==> src/rtl/mul_ucode_seq.sv <==
// mul_ucode_seq: microcode sequencer for the MUL instruction.
// Watches the fetched instruction stream next to iFetch. On MUL it pulses
// mul_trigger, which freezes the PC. It then issues CLR, STEPS x STEP and WB
// shift-add micro-ops under a valid/ready handshake. Finally it pulses
// mul_release so that iFetch resumes filtering.
// Optional feature macro: MUL_EARLY_EXIT_EN. When it is defined, a STEP
// handshake with mplier_zero=1 jumps straight to WB.
module mul_ucode_seq #(
  parameter int         STEPS      = 16,
  parameter logic [6:0] MUL_OPCODE = 7'b0010010,
  parameter logic [6:0] UOP_OPCODE = 7'b1110000
) (
  input  logic        clk,
  input  logic        rst_n,
  input  logic [31:0] instr,
  input  logic        instr_valid,
  input  logic        flush,
  input  logic        uop_ready,
  input  logic        mplier_zero,
  output logic        mul_trigger,
  output logic        mul_release,
  output logic        uop_valid,
  output logic [31:0] uop_instr,
  output logic        busy
);

  localparam int CW = $clog2(STEPS);

  typedef enum logic [2:0] {
    S_IDLE, S_TRIG, S_CLR, S_STEP, S_WB, S_REL
  } state_t;

  typedef enum logic [1:0] {
    SUB_CLR  = 2'b00,
    SUB_STEP = 2'b01,
    SUB_WB   = 2'b10
  } sub_t;

  state_t        state;
  logic [CW-1:0] cnt;
  logic [3:0]    rd_q, rs1_q, rs2_q;

  logic last_step;
  logic exit_now;
  logic is_mul;

  assign is_mul    = instr_valid && (instr[31:25] == MUL_OPCODE);
  assign last_step = (cnt == CW'(STEPS - 1));

`ifdef MUL_EARLY_EXIT_EN
  assign exit_now = last_step || mplier_zero;
`else
  logic unused_mplier_zero;
  assign unused_mplier_zero = mplier_zero;
  assign exit_now           = last_step;
`endif

  logic unused_instr_low;
  assign unused_instr_low = ^instr[12:0];

  // Sequencer state, step counter and latched register specifiers.
  // NOTE: sequential state uses non-blocking assignments only, so every
  // register samples the pre-edge values and the simulation order of the
  // blocks cannot change the result.
  always_ff @(posedge clk or negedge rst_n) begin
    if (!rst_n) begin
      state <= S_IDLE;
      cnt   <= '0;
      rd_q  <= '0;
      rs1_q <= '0;
      rs2_q <= '0;
    end else begin
      case (state)
        S_IDLE: begin
          if (is_mul) begin
            rd_q  <= instr[24:21];
            rs1_q <= instr[20:17];
            rs2_q <= instr[16:13];
            state <= S_TRIG;
          end
        end
        S_TRIG: state <= flush ? S_REL : S_CLR;
        S_CLR: begin
          if (flush) begin
            state <= S_REL;
          end else if (uop_ready) begin
            cnt   <= '0;
            state <= S_STEP;
          end
        end
        S_STEP: begin
          if (flush) begin
            state <= S_REL;
          end else if (uop_ready) begin
            if (exit_now) state <= S_WB;
            else          cnt   <= cnt + 1'b1;
          end
        end
        S_WB: begin
          if (flush || uop_ready) state <= S_REL;
        end
        S_REL: begin
          cnt   <= '0;
          state <= S_IDLE;
        end
        default: state <= S_IDLE;
      endcase
    end
  end

  logic uop_active;
  sub_t sub;
  logic [4:0] step_field;

  // Output decode from registered state. Only flush reaches an output
  // combinationally, which lets a flush cancel the uop in its own cycle.
  // NOTE: every signal here gets a value on every path, so no latch is inferred.
  always_comb begin
    uop_active = 1'b0;
    sub        = SUB_CLR;
    step_field = '0;
    case (state)
      S_CLR:  begin uop_active = 1'b1; sub = SUB_CLR; end
      S_STEP: begin uop_active = 1'b1; sub = SUB_STEP; step_field = 5'(cnt); end
      S_WB:   begin uop_active = 1'b1; sub = SUB_WB; end
      default: ;
    endcase
  end

  assign mul_trigger = (state == S_TRIG);
  assign mul_release = (state == S_REL);
  assign busy        = (state != S_IDLE);
  assign uop_valid   = uop_active && !flush;
  assign uop_instr   = uop_active
                     ? {UOP_OPCODE, rd_q, rs1_q, rs2_q, sub, step_field, 6'b0}
                     : 32'b0;

endmodule

==> config.mk <==
export PLATFORM = ihp-sg13g2
export DESIGN_NAME = mul_ucode_seq
export DESIGN_NICKNAME = d
export VERILOG_FILES = /design/src/rtl/mul_ucode_seq.sv
export SDC_FILE = /design/constraint.sdc
export NUM_CORES = 1
export LEC_CHECK = 0
export BUFFER_PORTS_ARGS = -buffer_cell sg13g2_buf_2
export CAP_MARGIN = 20
export CORE_MARGIN = 30
export CORE_UTILIZATION = 44
export CTS_CLUSTER_SIZE = 6
export DETAILED_ROUTE_END_ITERATION = 16
export HOLD_SLACK_MARGIN = 0.08
export PLACE_DENSITY = 0.8
export SYNTH_ARGS = -nofsm -noshare
export SYNTH_HDL_FRONTEND = slang
export SYNTH_SLANG_ARGS = --single-unit
==> constraint.sdc <==
create_clock -name clk -period 1.2 [get_ports clk]
set_input_delay 0.18 -clock clk [delete_from_list [all_inputs] [get_ports clk]]
set_output_delay 0.18 -clock clk [all_outputs]
set_load 0.01 [all_outputs]
---- Word level (Yosys, flattened, before mapping) ----
Cells that the tools add are included.
word-level totals
  register bits after elaboration ......... 19
  memories kept ........................... 0
  RAM bits ................................ 0
  logic and storage cells ................. 53
  latch bits .............................. 0
  ROM bits ................................ 0
cells by class
  bitwise logic cells ..................... 0
  reduce and logical (&&, ||, !) cells .... 11
  divide/modulo/power cells ............... 0
  $lt $le $gt $ge ......................... 0
  add/subtract/negate cells ............... 1
  equal/unequal tests ..................... 17
  multipliers ............................. 0
  multiplexer cells ....................... 19
  shift operators ......................... 0
operator list
  kind                   count
  $mux W32               1
  $mux W3                8
  $mux W4                6
  $pmux W3 S5            1
  $ne A2 B2 Y1 const B   7
  $pmux W4 S3            1
  $ne A3 B3 Y1 const B   3
  $eq A7 B5 Y1 const B   1
  $eq A3 B2 Y1 const B   2
  $eq A3 B3 Y1 const B   2
  $reduce_and A6 Y1      1
  $reduce_bool A3 Y1     2
  $reduce_and A5 Y1      1
  $add A4 B1 Y4 const B  1
  $eq A4 B4 Y1 const B   1
  $pmux W2 S2            1
  $eq A3 B1 Y1 const B   1
  $logic_not A3 Y1       1
  $reduce_or A3 Y1       1
  $logic_and A1 B1 Y1    2
  $reduce_and A2 Y1      1
  $logic_not A1 Y1       1
  $logic_or A1 B1 Y1     1
  $mux W1                1

---- Logic depth before layout (Yosys ltp) ----
Gate-level depths: netlist (run 1).
  word-level depth ........................ 5
  mapped depth ............................ 7
  gate-level depth less buffers ........... 5

---- Worst setup path before layout (run 1) ----
No wires, ideal clock.
  kind .................................... reg-to-output
  from .................................... register state[1]
  to ...................................... output uop_instr[13]
  cell stages (with the launch flop) ...... 6
  slack ................................... 0.198 ns
  data arrival time ....................... 0.822 ns
  cells stage by stage .................... dfrbpq_1 nor2_1 nand2_1 nand2_1 buf_1 and2_1
between the ends
  cells in the longest elaborated chain, start to end .. 4
  elaborated cells on any way between the ends .. 6
  those cells by class .................... eq/ne: 3; mux: 2; reduce/logical: 1
ends and longest elaborated chain
  what                                                 line  source
  from (decl)                                          39    state_t state;
  from (signal assigned)                               82    S_TRIG: state <= flush ? S_REL : S_CLR;
  $eq A3 B2 Y1 / $eq A3 B3 Y1 (equally long branches)  122   case (state)
  $reduce_or A3 Y1 (no line) (*)                       n/a
  $mux W1 (*)                                          122
  via uop_active                                       111   logic uop_active;
  $mux W32 (*)                                         135   ? {UOP_OPCODE, rd_q, rs1_q, rs2_q, sub, step_field, 6'b0}
  to (decl)                                            23    output logic [31:0] uop_instr,
Mark *: on every way through the listed nets, which the timed path passes. The rest lies on a longest branch.

---- Final worst setup path (run 1) ----
  from .................................... register state[0]
  to ...................................... output uop_instr[24]
between the ends
  cells in the longest elaborated chain, start to end .. 4
  elaborated cells on any way between the ends .. 6
  those cells by class .................... eq/ne: 3; mux: 2; reduce/logical: 1
ends and longest elaborated chain
  what                                                 line
  $eq A3 B2 Y1 / $eq A3 B3 Y1 (equally long branches)  122
  $reduce_or A3 Y1 (no line) (*)                       n/a
  $mux W1 (*)                                          122
  $mux W32 (*)                                         135
Mark *: on every way between the ends. The rest lies on a longest branch, timed or not.

==> flow_metrics.tcl, run 1 <==
set metrics [dict create \
    status "completed" \
    crit_path_max_fanout 8 \
    hold_ws_ns 0.153 \
    finalSetupViolations 0 \
    yosys.area.top_type "dfrbpq_1" \
    n_antenna_cell 0 \
    cp-end-kind "output pin" \
    grt_pass1_wl_um 6870 \
    layout.nets 224 \
    hold_buffers 0 \
    floorplan.die.width_um 126 \
    clkSlewWorstSetupHoldPaths_ns 0.07 \
    drt_iter0_drc 80 \
    arrival_ns 0.95 \
    tightest_slew_ns 0.275 \
    antenna_found_initial 0 \
    grt_max_degree 9 \
    ios 74 \
    drt_pass1_iterations 4 \
    setup.worst_path.start "state[0]" \
    dp.cells 166 \
    clk_path_buf_depth 2 \
    min_period_over_period 0.941 \
    finalClockSkew_ns 0.0124 \
    path_cells "nor2_2 -> nand2_2 -> nand2_2 -> buf_8 -> and2_1 -> buf_2" \
    cts.sinks 19 \
    wirelength_um 4910 \
    synth.distinct_cells 27 \
    grt_pass1_vias 950 \
    drv_slew 0 \
    wl_metal4_um 98 \
    wl_per_cell_um 26.6 \
    period_needed_ns 1.13 \
    instances_no_fill 185 \
    ant_nets 0 \
    place_hpwl_um 4210 \
    drc 0 \
    yosys_warnings 1 \
    synth_area_um2 1930 \
    hold_class "input pin to flip-flop" \
    yosysSeqAreaShare 0.482 \
    power_leakage_nw 120 \
    area_growth_pct 31.4 \
    yosysTopAreaCellShare 0.482 \
    min_from "flush" \
    grt_usage 0.0418 \
    syn_area_per_cell_um2 16.4 \
    die_h_um 126 \
    overflow 0 \
    max_freq_mhz 886 \
    cpPeakStageDelay_ns 0.21 \
    cts_tree "built" \
    dr_total_vias 955 \
    ys_seq_elements 19 \
    timing_hold_violations_final 0 \
    p_per_area_nw_per_um2 779 \
    yosys-top-cells-area "dfrbpq_1, mux2_1, and2_1" \
    start_util 0.457 \
    gp_congestion 0.598 \
    port_buffers 48 \
    wl_metal3_um 2360 \
    synth_cells 118 \
    cts-buffers-inserted 5 \
    clockRootBuffer "buf_2" \
    drv_fanout 0 \
    slowest_stage "dfrbpq_2" \
    taps 0 \
    drive_gt1_frac 0.362 \
    crit_required_ns 1.02 \
    design.core.area_um2 4230 \
    reg2reg_from "state[2]" \
    rsz0062_at_grt "true" \
    ir_drop_mv 8.45 \
    maxCapViolations 0 \
    critPathKind "flip-flop to output pin" \
    via_per_inst 5.16 \
    die_area_um2 15900 \
    start_kind "flip-flop" \
    slew_headroom 0.890 \
    clk_latency_ns 0.20 \
    cp_common_cell "nand2_2" \
    wl_metal2_um 2450 \
    rows 17 \
    cts_max_level 2 \
]
## registers in the layout, summed over array words and instances, names as in the netlist
| signal | count |
|---|---|
| state | 3 |
| cnt | 4 |
| rs1_q | 4 |
| rd_q | 4 |
| rs2_q | 4 |
## layout make-up
class / instances / area (um^2)
Clock buffer: 5 / 45.4
Clock inverter: 1 / 5.44
Timing Repair Buffer: 69 / 622
Inverter: 8 / 45.4
Tie cell: 11 / 79.8
Multi-Input combinational cell: 72 / 802
Sequential cell: 19 / 936
Fill cell: 234 / 1690
## metrics by stage
stage	util	instance area (um^2)	worst slack, ns	total power, mW	setup TNS (ns)
6_report	0.600	2540	0.0708	1.98	0
5_1_grt	0.600	2540	-0.0197	2.08	-0.0947
4_1_cts	0.576	2430	0.0121	1.88	0
3_5_place_dp	0.558	2360	0.0415	1.62	0
3_3_place_gp	0.558	2360	0.0782	1.60	0
2_1_floorplan	-	2000	0.198	1.43	0
## cell usage after synthesis, drive strengths merged
cell type and number:
a21oi 8, a22oi 2, and2 15, and4 1
buf 18, dfrbpq 19, inv 8, mux2 13
nand2 6, nand2b 4, nand3 1, nand3b 2
nand4 2, nor2 5, nor2b 1, nor3 2
nor4 3, o21ai 5, or2 2, tielo 1
## cell usage in the layout (no fill, tap or decap), types with 3 or more instances in the layout
| master | Yosys | layout |
|---|---|---|
| buf_2 | 1 | 54 |
| buf_1 | 15 | 18 |
| nand2_1 | 6 | 4 |
| dfrbpq_2 | 0 | 3 |
| mux2_1 | 12 | 12 |
| inv_1 | 7 | 8 |
| and2_1 | 15 | 15 |
| tielo | 1 | 11 |
| a21oi_1 | 8 | 8 |
| nor2_1 | 5 | 4 |
| dfrbpq_1 | 19 | 16 |
| nor4_1 | 3 | 3 |
| o21ai_1 | 5 | 5 |
## final timing paths
check | slack, ns | cells after the start | to
min in group asynchronous | 0.18 | 1 | state[1]
max in group asynchronous | 0.73 | 2 | rs1_q[1]
worst max register to register | 0.12 | 7 | cnt[2]
worst min-delay path | 0.15 | 2 | state[1]
worst max-delay path | 0.07 | 6 | uop_instr[24]
worst min register to register | 0.32 | 1 | rs1_q[2]
## logic make-up after synthesis
group                  after synthesis  share of synthesized area
AND/OR/NAND/NOR                     44                      0.214
buffers and inverters               26                      0.104
flip-flops                          19                      0.482
AO/OA/AOI/OAI                       15                     0.0723
multiplexers                        13                      0.123
other                                1                    0.00376
## routing by layer
layer | track usage | share of wire
Metal5 | 0 | 0
Metal2 | 0.101 | 0.50
Metal3 | 0.0693 | 0.48
Metal4 | 0 | 0.020
## worst max-delay path: cells and delay by family, from the launching register on
family / cells / cell delay [ns]
buffers and inverters: 2 / 0.19
DFF: 1 / 0.21
and+or+nand+nor: 4 / 0.34
## where the power goes
| group | internal, mW | total [mW] | switching (mW) |
|---|---|---|---|
| clock network | 0.0853 | 0.219 | 0.133 |
| registers | 1.01 | 1.07 | 0.0604 |
| logic | 0.341 | 0.688 | 0.346 |
| total | 1.43 | 1.98 | 0.540 |
## repair_timing
| action | CTS | global route |
|---|---|---|
| resized for setup | 5 | 3 |
| pin swaps | 0 | 4 |
| endpoints found under the setup margin | 15 | 8 |
| setup buffers | 0 | 13 |
(Power assumes the default switching activity.)
==> run 2: changes to the inputs <==
BUFFER_PORTS_ARGS = default   (was -buffer_cell sg13g2_buf_2)
CORE_UTILIZATION = 45   (was 44)
DONT_BUFFER_PORTS = 1   (was default)
PLACE_DENSITY = default   (was 0.8)
==> run 2 against run 1 <==
The run now ends with max-fanout violations unresolved. Hold slack got worse by 0.039 ns. Maximum frequency grew 3.4%. Sequential share of layout area grew 7.1 points. Via count decreased by 20%. Final cell count decreased by 26%. Clock skew decreased by 0.0048 ns. Register-to-register slack about the same. Setup slack gained 0.037 ns. Combinational power down 25%.
==> flow_metrics.tcl, run 2 (synthesized netlist as in run 1, its figures left out) <==
set metrics [dict create \
    status "finished, violations left" \
    failed_checks "max-fanout violations" \
    place_hpwl_um 3750 \
    hold_class "input pin to flip-flop" \
    start_util 0.464 \
    clk_path_buf_depth 2 \
    wirelength_um 4500 \
    antenna_found_initial 0 \
    finalSetupViolations 0 \
    crit_required_ns 1.02 \
    die_area_um2 15800 \
    clockRootBuffer "buf_2" \
    mostFrequentLayoutCells "dfrbpq_1, and2_1, mux2_1, tielo, buf_1" \
    worstRegToRegCells 5 \
    timing_hold_violations_final 0 \
    dr_total_vias 768 \
    cts_max_level 2 \
    power_leakage_nw 137 \
    min_from "instr[19]" \
    critPathKind "flip-flop to output pin" \
    grt_pass1_vias 776 \
    port_buffers 0 \
    ios 74 \
    cts_tree "built" \
    final_common_cell "dfrbpq_1" \
    ant_nets 0 \
    drt_iter0_drc 31 \
    overflow 0 \
    cp-end-kind "output pin" \
    rsz0062_at_grt "false" \
    drive_gt1_frac 0.140 \
    clk_latency_ns 0.19 \
    maxCapViolations 0 \
    floorplan.die.width_um 126 \
    wl_per_cell_um 33.1 \
    setup_ws_ns 0.108 \
    p_per_area_nw_per_um2 847 \
    gp_congestion 0.535 \
    grt_max_degree 20 \
    area_growth_pct 9.68 \
    rr_endpoint "cnt[3]" \
    grt_pass1_wl_um 6170 \
    hold_ws_ns 0.114 \
    drc 0 \
    setup.worst_path.start "state[1]" \
    layout.nets 175 \
    drv_slew 0 \
    finalClockSkew_ns 0.00762 \
    rows 17 \
    drv_fanout 1 \
    clkSlewWorstSetupHoldPaths_ns 0.06 \
    cts.sinks 19 \
    start_kind "flip-flop" \
    ir_drop_mv 5.18 \
    min_period_over_period 0.910 \
    tightest_slew_ns 0.381 \
    taps 0 \
    dp_slack_ns 0.0817 \
    grt_usage 0.0385 \
    p_total_mw 1.79 \
    n_antenna_cell 0 \
    post_dp_cell_area_um2 1910 \
    final_area_um2 2120 \
    reg2reg_from "state[2]" \
    slew_headroom 0.848 \
    via_per_inst 5.65 \
    tns_ns 0 \
    reg2reg_slack_ns 0.11 \
    drt_pass1_iterations 4 \
    cts-buffers-inserted 5 \
    crit_path_max_fanout 8 \
    max_freq_mhz 916 \
    arrival_ns 0.91 \
    crit_end "uop_instr[24]" \
    die_h_um 126 \
    design.core.area_um2 4160 \
    period_needed_ns 1.09 \
]
==> run 2: cell count changes in the layout (fill, tap and decap cells not counted), moves of 2 or more <==
cell           previous run  this run
buf_2                    54         8
buf_1                    18        11
dfrbpq_1                 16        18
dfrbpq_2                  3         1
buf_8                     2         0
dlygate4sd3_1             0         5
==> run 2: critical path, cell delays in order (launching register included) <==
cell and delay (ns):
dfrbpq_2 0.21, nor2_2 0.09, nand2_1 0.09, nand2_2 0.07
buf_4 0.12, and2_1 0.14
==> run 2: final cells by class <==
cell class                      instances  area, um^2
Fill cell                             243        2050
Sequential cell                        19         933
Multi-Input combinational cell         72         800
Timing Repair Buffer                   20         203
Tie cell                               11        79.8
Inverter                                8        50.8
Clock buffer                            5        45.4
Clock inverter                          1        5.44
==> run 2: stage by stage <==
step	util	instances
2_1_floorplan	-	128
3_5_place_dp	0.460	119
4_1_cts	0.478	126
5_1_grt	0.508	136
3_3_place_gp	0.460	119
6_report	0.508	136
==> run 2: report_power, final <==
group          internal [mW]  total, mW  switching [mW]
clock network         0.0853      0.215           0.130
logic                  0.219      0.517           0.297
registers               1.00       1.06          0.0582
total                   1.31       1.79           0.485
==> run 2: worst min path at each step <==
stage,depth (start not counted),to
final,1,rs1_q[2]
after global routing,1,rs1_q[2]
after CTS,0,state[2]
after detailed placement,1,state[1]
after global placement,1,state[1]
after floorplan,1,state[1]
==> run 2: metal layers <==
metal   track usage  vias up  routed length, um
Metal1            -      419                  -
Metal2       0.0921      343               2380
Metal3       0.0648        6               2100
Metal4     0.000293        0                 19
Metal5            0        -                  0
==> run 2: timing repair <==
item                                    in CTS  in global routing
pin swaps                                    0                  0
endpoints found under the hold margin        1                 16
hold buffers                                 1                  4
setup buffers                                0                  6
endpoints found under the setup margin      10                 14
gates resized for setup                      4                  6
==> run 3: changes to the inputs <==
ABC_AREA = 1   (was default)
CORE_ASPECT_RATIO = 1.2   (was default)
==> run 3 against run 2 <==
Clock-buffer cell count stayed put. Sequential share of layout area fell by 1.7 points. Hold slack worse by 0.017 ns. Maximum frequency down 5.0%. Clock power increased by 43%. Final cell count grew 24%. Register-to-register slack improved by 0.11 ns. The flow now finishes without violations. Power grew 2.6%. Design area increased by 4.1%.
==> flow_metrics.tcl, run 3 <==
set metrics [dict create \
    status "completed" \
    grt_usage 0.0404 \
    ir_drop_mv 6.42 \
    cp_top_family "simple AND/OR/NAND/NOR gates" \
    port_buffers 0 \
    crit_path_max_fanout 8 \
    cts_tree "built" \
    final_common_cell "nand2_1" \
    instances_no_fill 169 \
    gp_congestion 0.544 \
    mostFrequentLayoutCells "nand2_1, inv_1, dfrbpq_1, o21ai_1, nor2b_1" \
    wl_per_cell_um 28.3 \
    tightest_slew_ns 0.236 \
    drt_pass1_iterations 3 \
    yosys.area.top_type "dfrbpq_1" \
    clkSlewWorstSetupHoldPaths_ns 0.04 \
    place_hpwl_um 3910 \
    die_h_um 134 \
    synth_cells 160 \
    antenna_found_initial 0 \
    tns_ns 0 \
    period_needed_ns 1.15 \
    maxCapViolations 0 \
    die_area_um2 16400 \
    synth_commonest_cells "nand2_1, inv_1, dfrbpq_1, o21ai_1" \
    post-cts-setup-buffers 0 \
    layout.nets 208 \
    overflow 0 \
    finalSetupViolations 0 \
    critPathKind "flip-flop to output pin" \
    drive_gt1_frac 0.154 \
    ios 74 \
    path_cells "inv_4 -> nand3_1 -> nand2_2 -> inv_2 -> buf_2 -> nor2b_1" \
    taps 0 \
    cpPeakStageDelay_ns 0.22 \
    synth_ff_type "dfrbpq_1" \
    max_freq_mhz 870 \
    finalClockSkew_ns 0.00640 \
    post_dp_cell_area_um2 2070 \
    min_period_over_period 0.958 \
    cp_num_buf_inv 3 \
    yosysSeqAreaShare 0.448 \
    clk_path_buf_depth 2 \
    drv_slew 0 \
    floorplan.die.width_um 122 \
    hold_class "input pin to flip-flop" \
    arrival_ns 0.97 \
    dp.cells 160 \
    regArea_um2 933 \
    cts.sinks 19 \
    clk_latency_ns 0.19 \
    slew_headroom 0.906 \
    reg2reg_slack_ns 0.22 \
    yosysTopAreaCellShare 0.448 \
    via_per_inst 5.38 \
    drv_fanout 0 \
    dr_total_vias 909 \
    synth_area_um2 2080 \
    clockRootBuffer "buf_4" \
    design.core.area_um2 4410 \
    slowest_stage "dfrbpq_1" \
    synth.distinct_cells 19 \
    ys_seq_elements 19 \
    grt_pass1_wl_um 6620 \
    rows 19 \
    wirelength_um 4780 \
    n_antenna_cell 0 \
    multiInputGateArea_um2 855 \
    area_growth_pct 6.02 \
    drt_iter0_drc 31 \
    crit_required_ns 1.02 \
    power_leakage_nw 142 \
    ant_nets 0 \
    start_kind "flip-flop" \
    cts-buffers-inserted 5 \
    yosys-top-cells-area "dfrbpq_1, nand2_1, o21ai_1" \
    p_total_mw 1.84 \
    syn_area_per_cell_um2 13.0 \
    rsz0062_at_grt "true" \
    dp_slack_ns 0.169 \
    yosys_warnings 1 \
    grt_pass1_vias 949 \
    p_per_area_nw_per_um2 834 \
    timing_hold_violations_final 0 \
    cts_max_level 2 \
    cp-end-kind "output pin" \
    setup_ws_ns 0.0506 \
    final_area_um2 2200 \
    fill_cells 281 \
    drc 0 \
    grt_max_degree 20 \
    start_util 0.471 \
    yosysMostFrequentCell "nand2_1" \
]
==> run 3: cell types whose count changed after synthesis, sizes merged, moves of 6 or more <==
cell	change
o21ai	+12
nor2b	+14
and2	-14
a21oi	-8
inv	+18
nand2	+35
nor2	+6
mux2	-13
==> run 3: what timing repair did <==
item | in CTS | in global routing
hold endpoints to repair | 0 | 4
setup endpoints to repair | 10 | 12
gates resized for setup | 1 | 3
hold buffers | 0 | 3
pin swaps | 0 | 0
==> run 3: power by group <==
group	internal (mW)	switching, mW
registers	0.986	0.0614
logic	0.160	0.325
clock network	0.156	0.151
==> run 3: through the flow <==
stage               hold slack [ns]   util
floorplan                     0.266      -
global placement              0.277  0.468
detailed placement            0.280  0.468
CTS                          0.0873  0.486
global route                 0.0894  0.500
finish                       0.0973  0.500
==> run 3: kinds of logic (layout without fill, tap and decap cells) <==
kind of cell | after synthesis | in the layout | synth area share
AND/OR/NAND/NOR | 75 | 75 | 0.304
buffers and inverters | 43 | 42 | 0.141
AO/OA/AOI/OAI | 20 | 20 | 0.0898
flip-flops | 19 | 19 | 0.448
XOR/XNOR | 2 | 2 | 0.0140
other | 1 | 11 | 0.00349
==> run 3: final timing paths <==
check,depth (start not counted),end,from
min in group asynchronous,1,rd_q[0],rst_n
setup / recovery,6,uop_instr[19],state[0]
hold / removal,2,rd_q[0],instr[21]
setup reg to reg,8,state[2],state[2]
max in group asynchronous,1,rs2_q[0],rst_n
hold reg to reg,2,rs1_q[1],rs1_q[1]
==> run 3: metal layers <==
metal	wire, um	global-route usage	vias to the layer above
Metal1	-	-	497
Metal2	2690	0.102	406
Metal3	2060	0.0637	6
Metal4	28	0	0
Metal5	0	0	-
==> run 3: cell type report <==
type,instances,area share
inverter,26,0.0716
sequential,19,0.423
clock inverter,1,0.00247
timing repair buffer,10,0.0461
tie,11,0.0362
clock buffer,5,0.0329
multi-input combinational,97,0.388
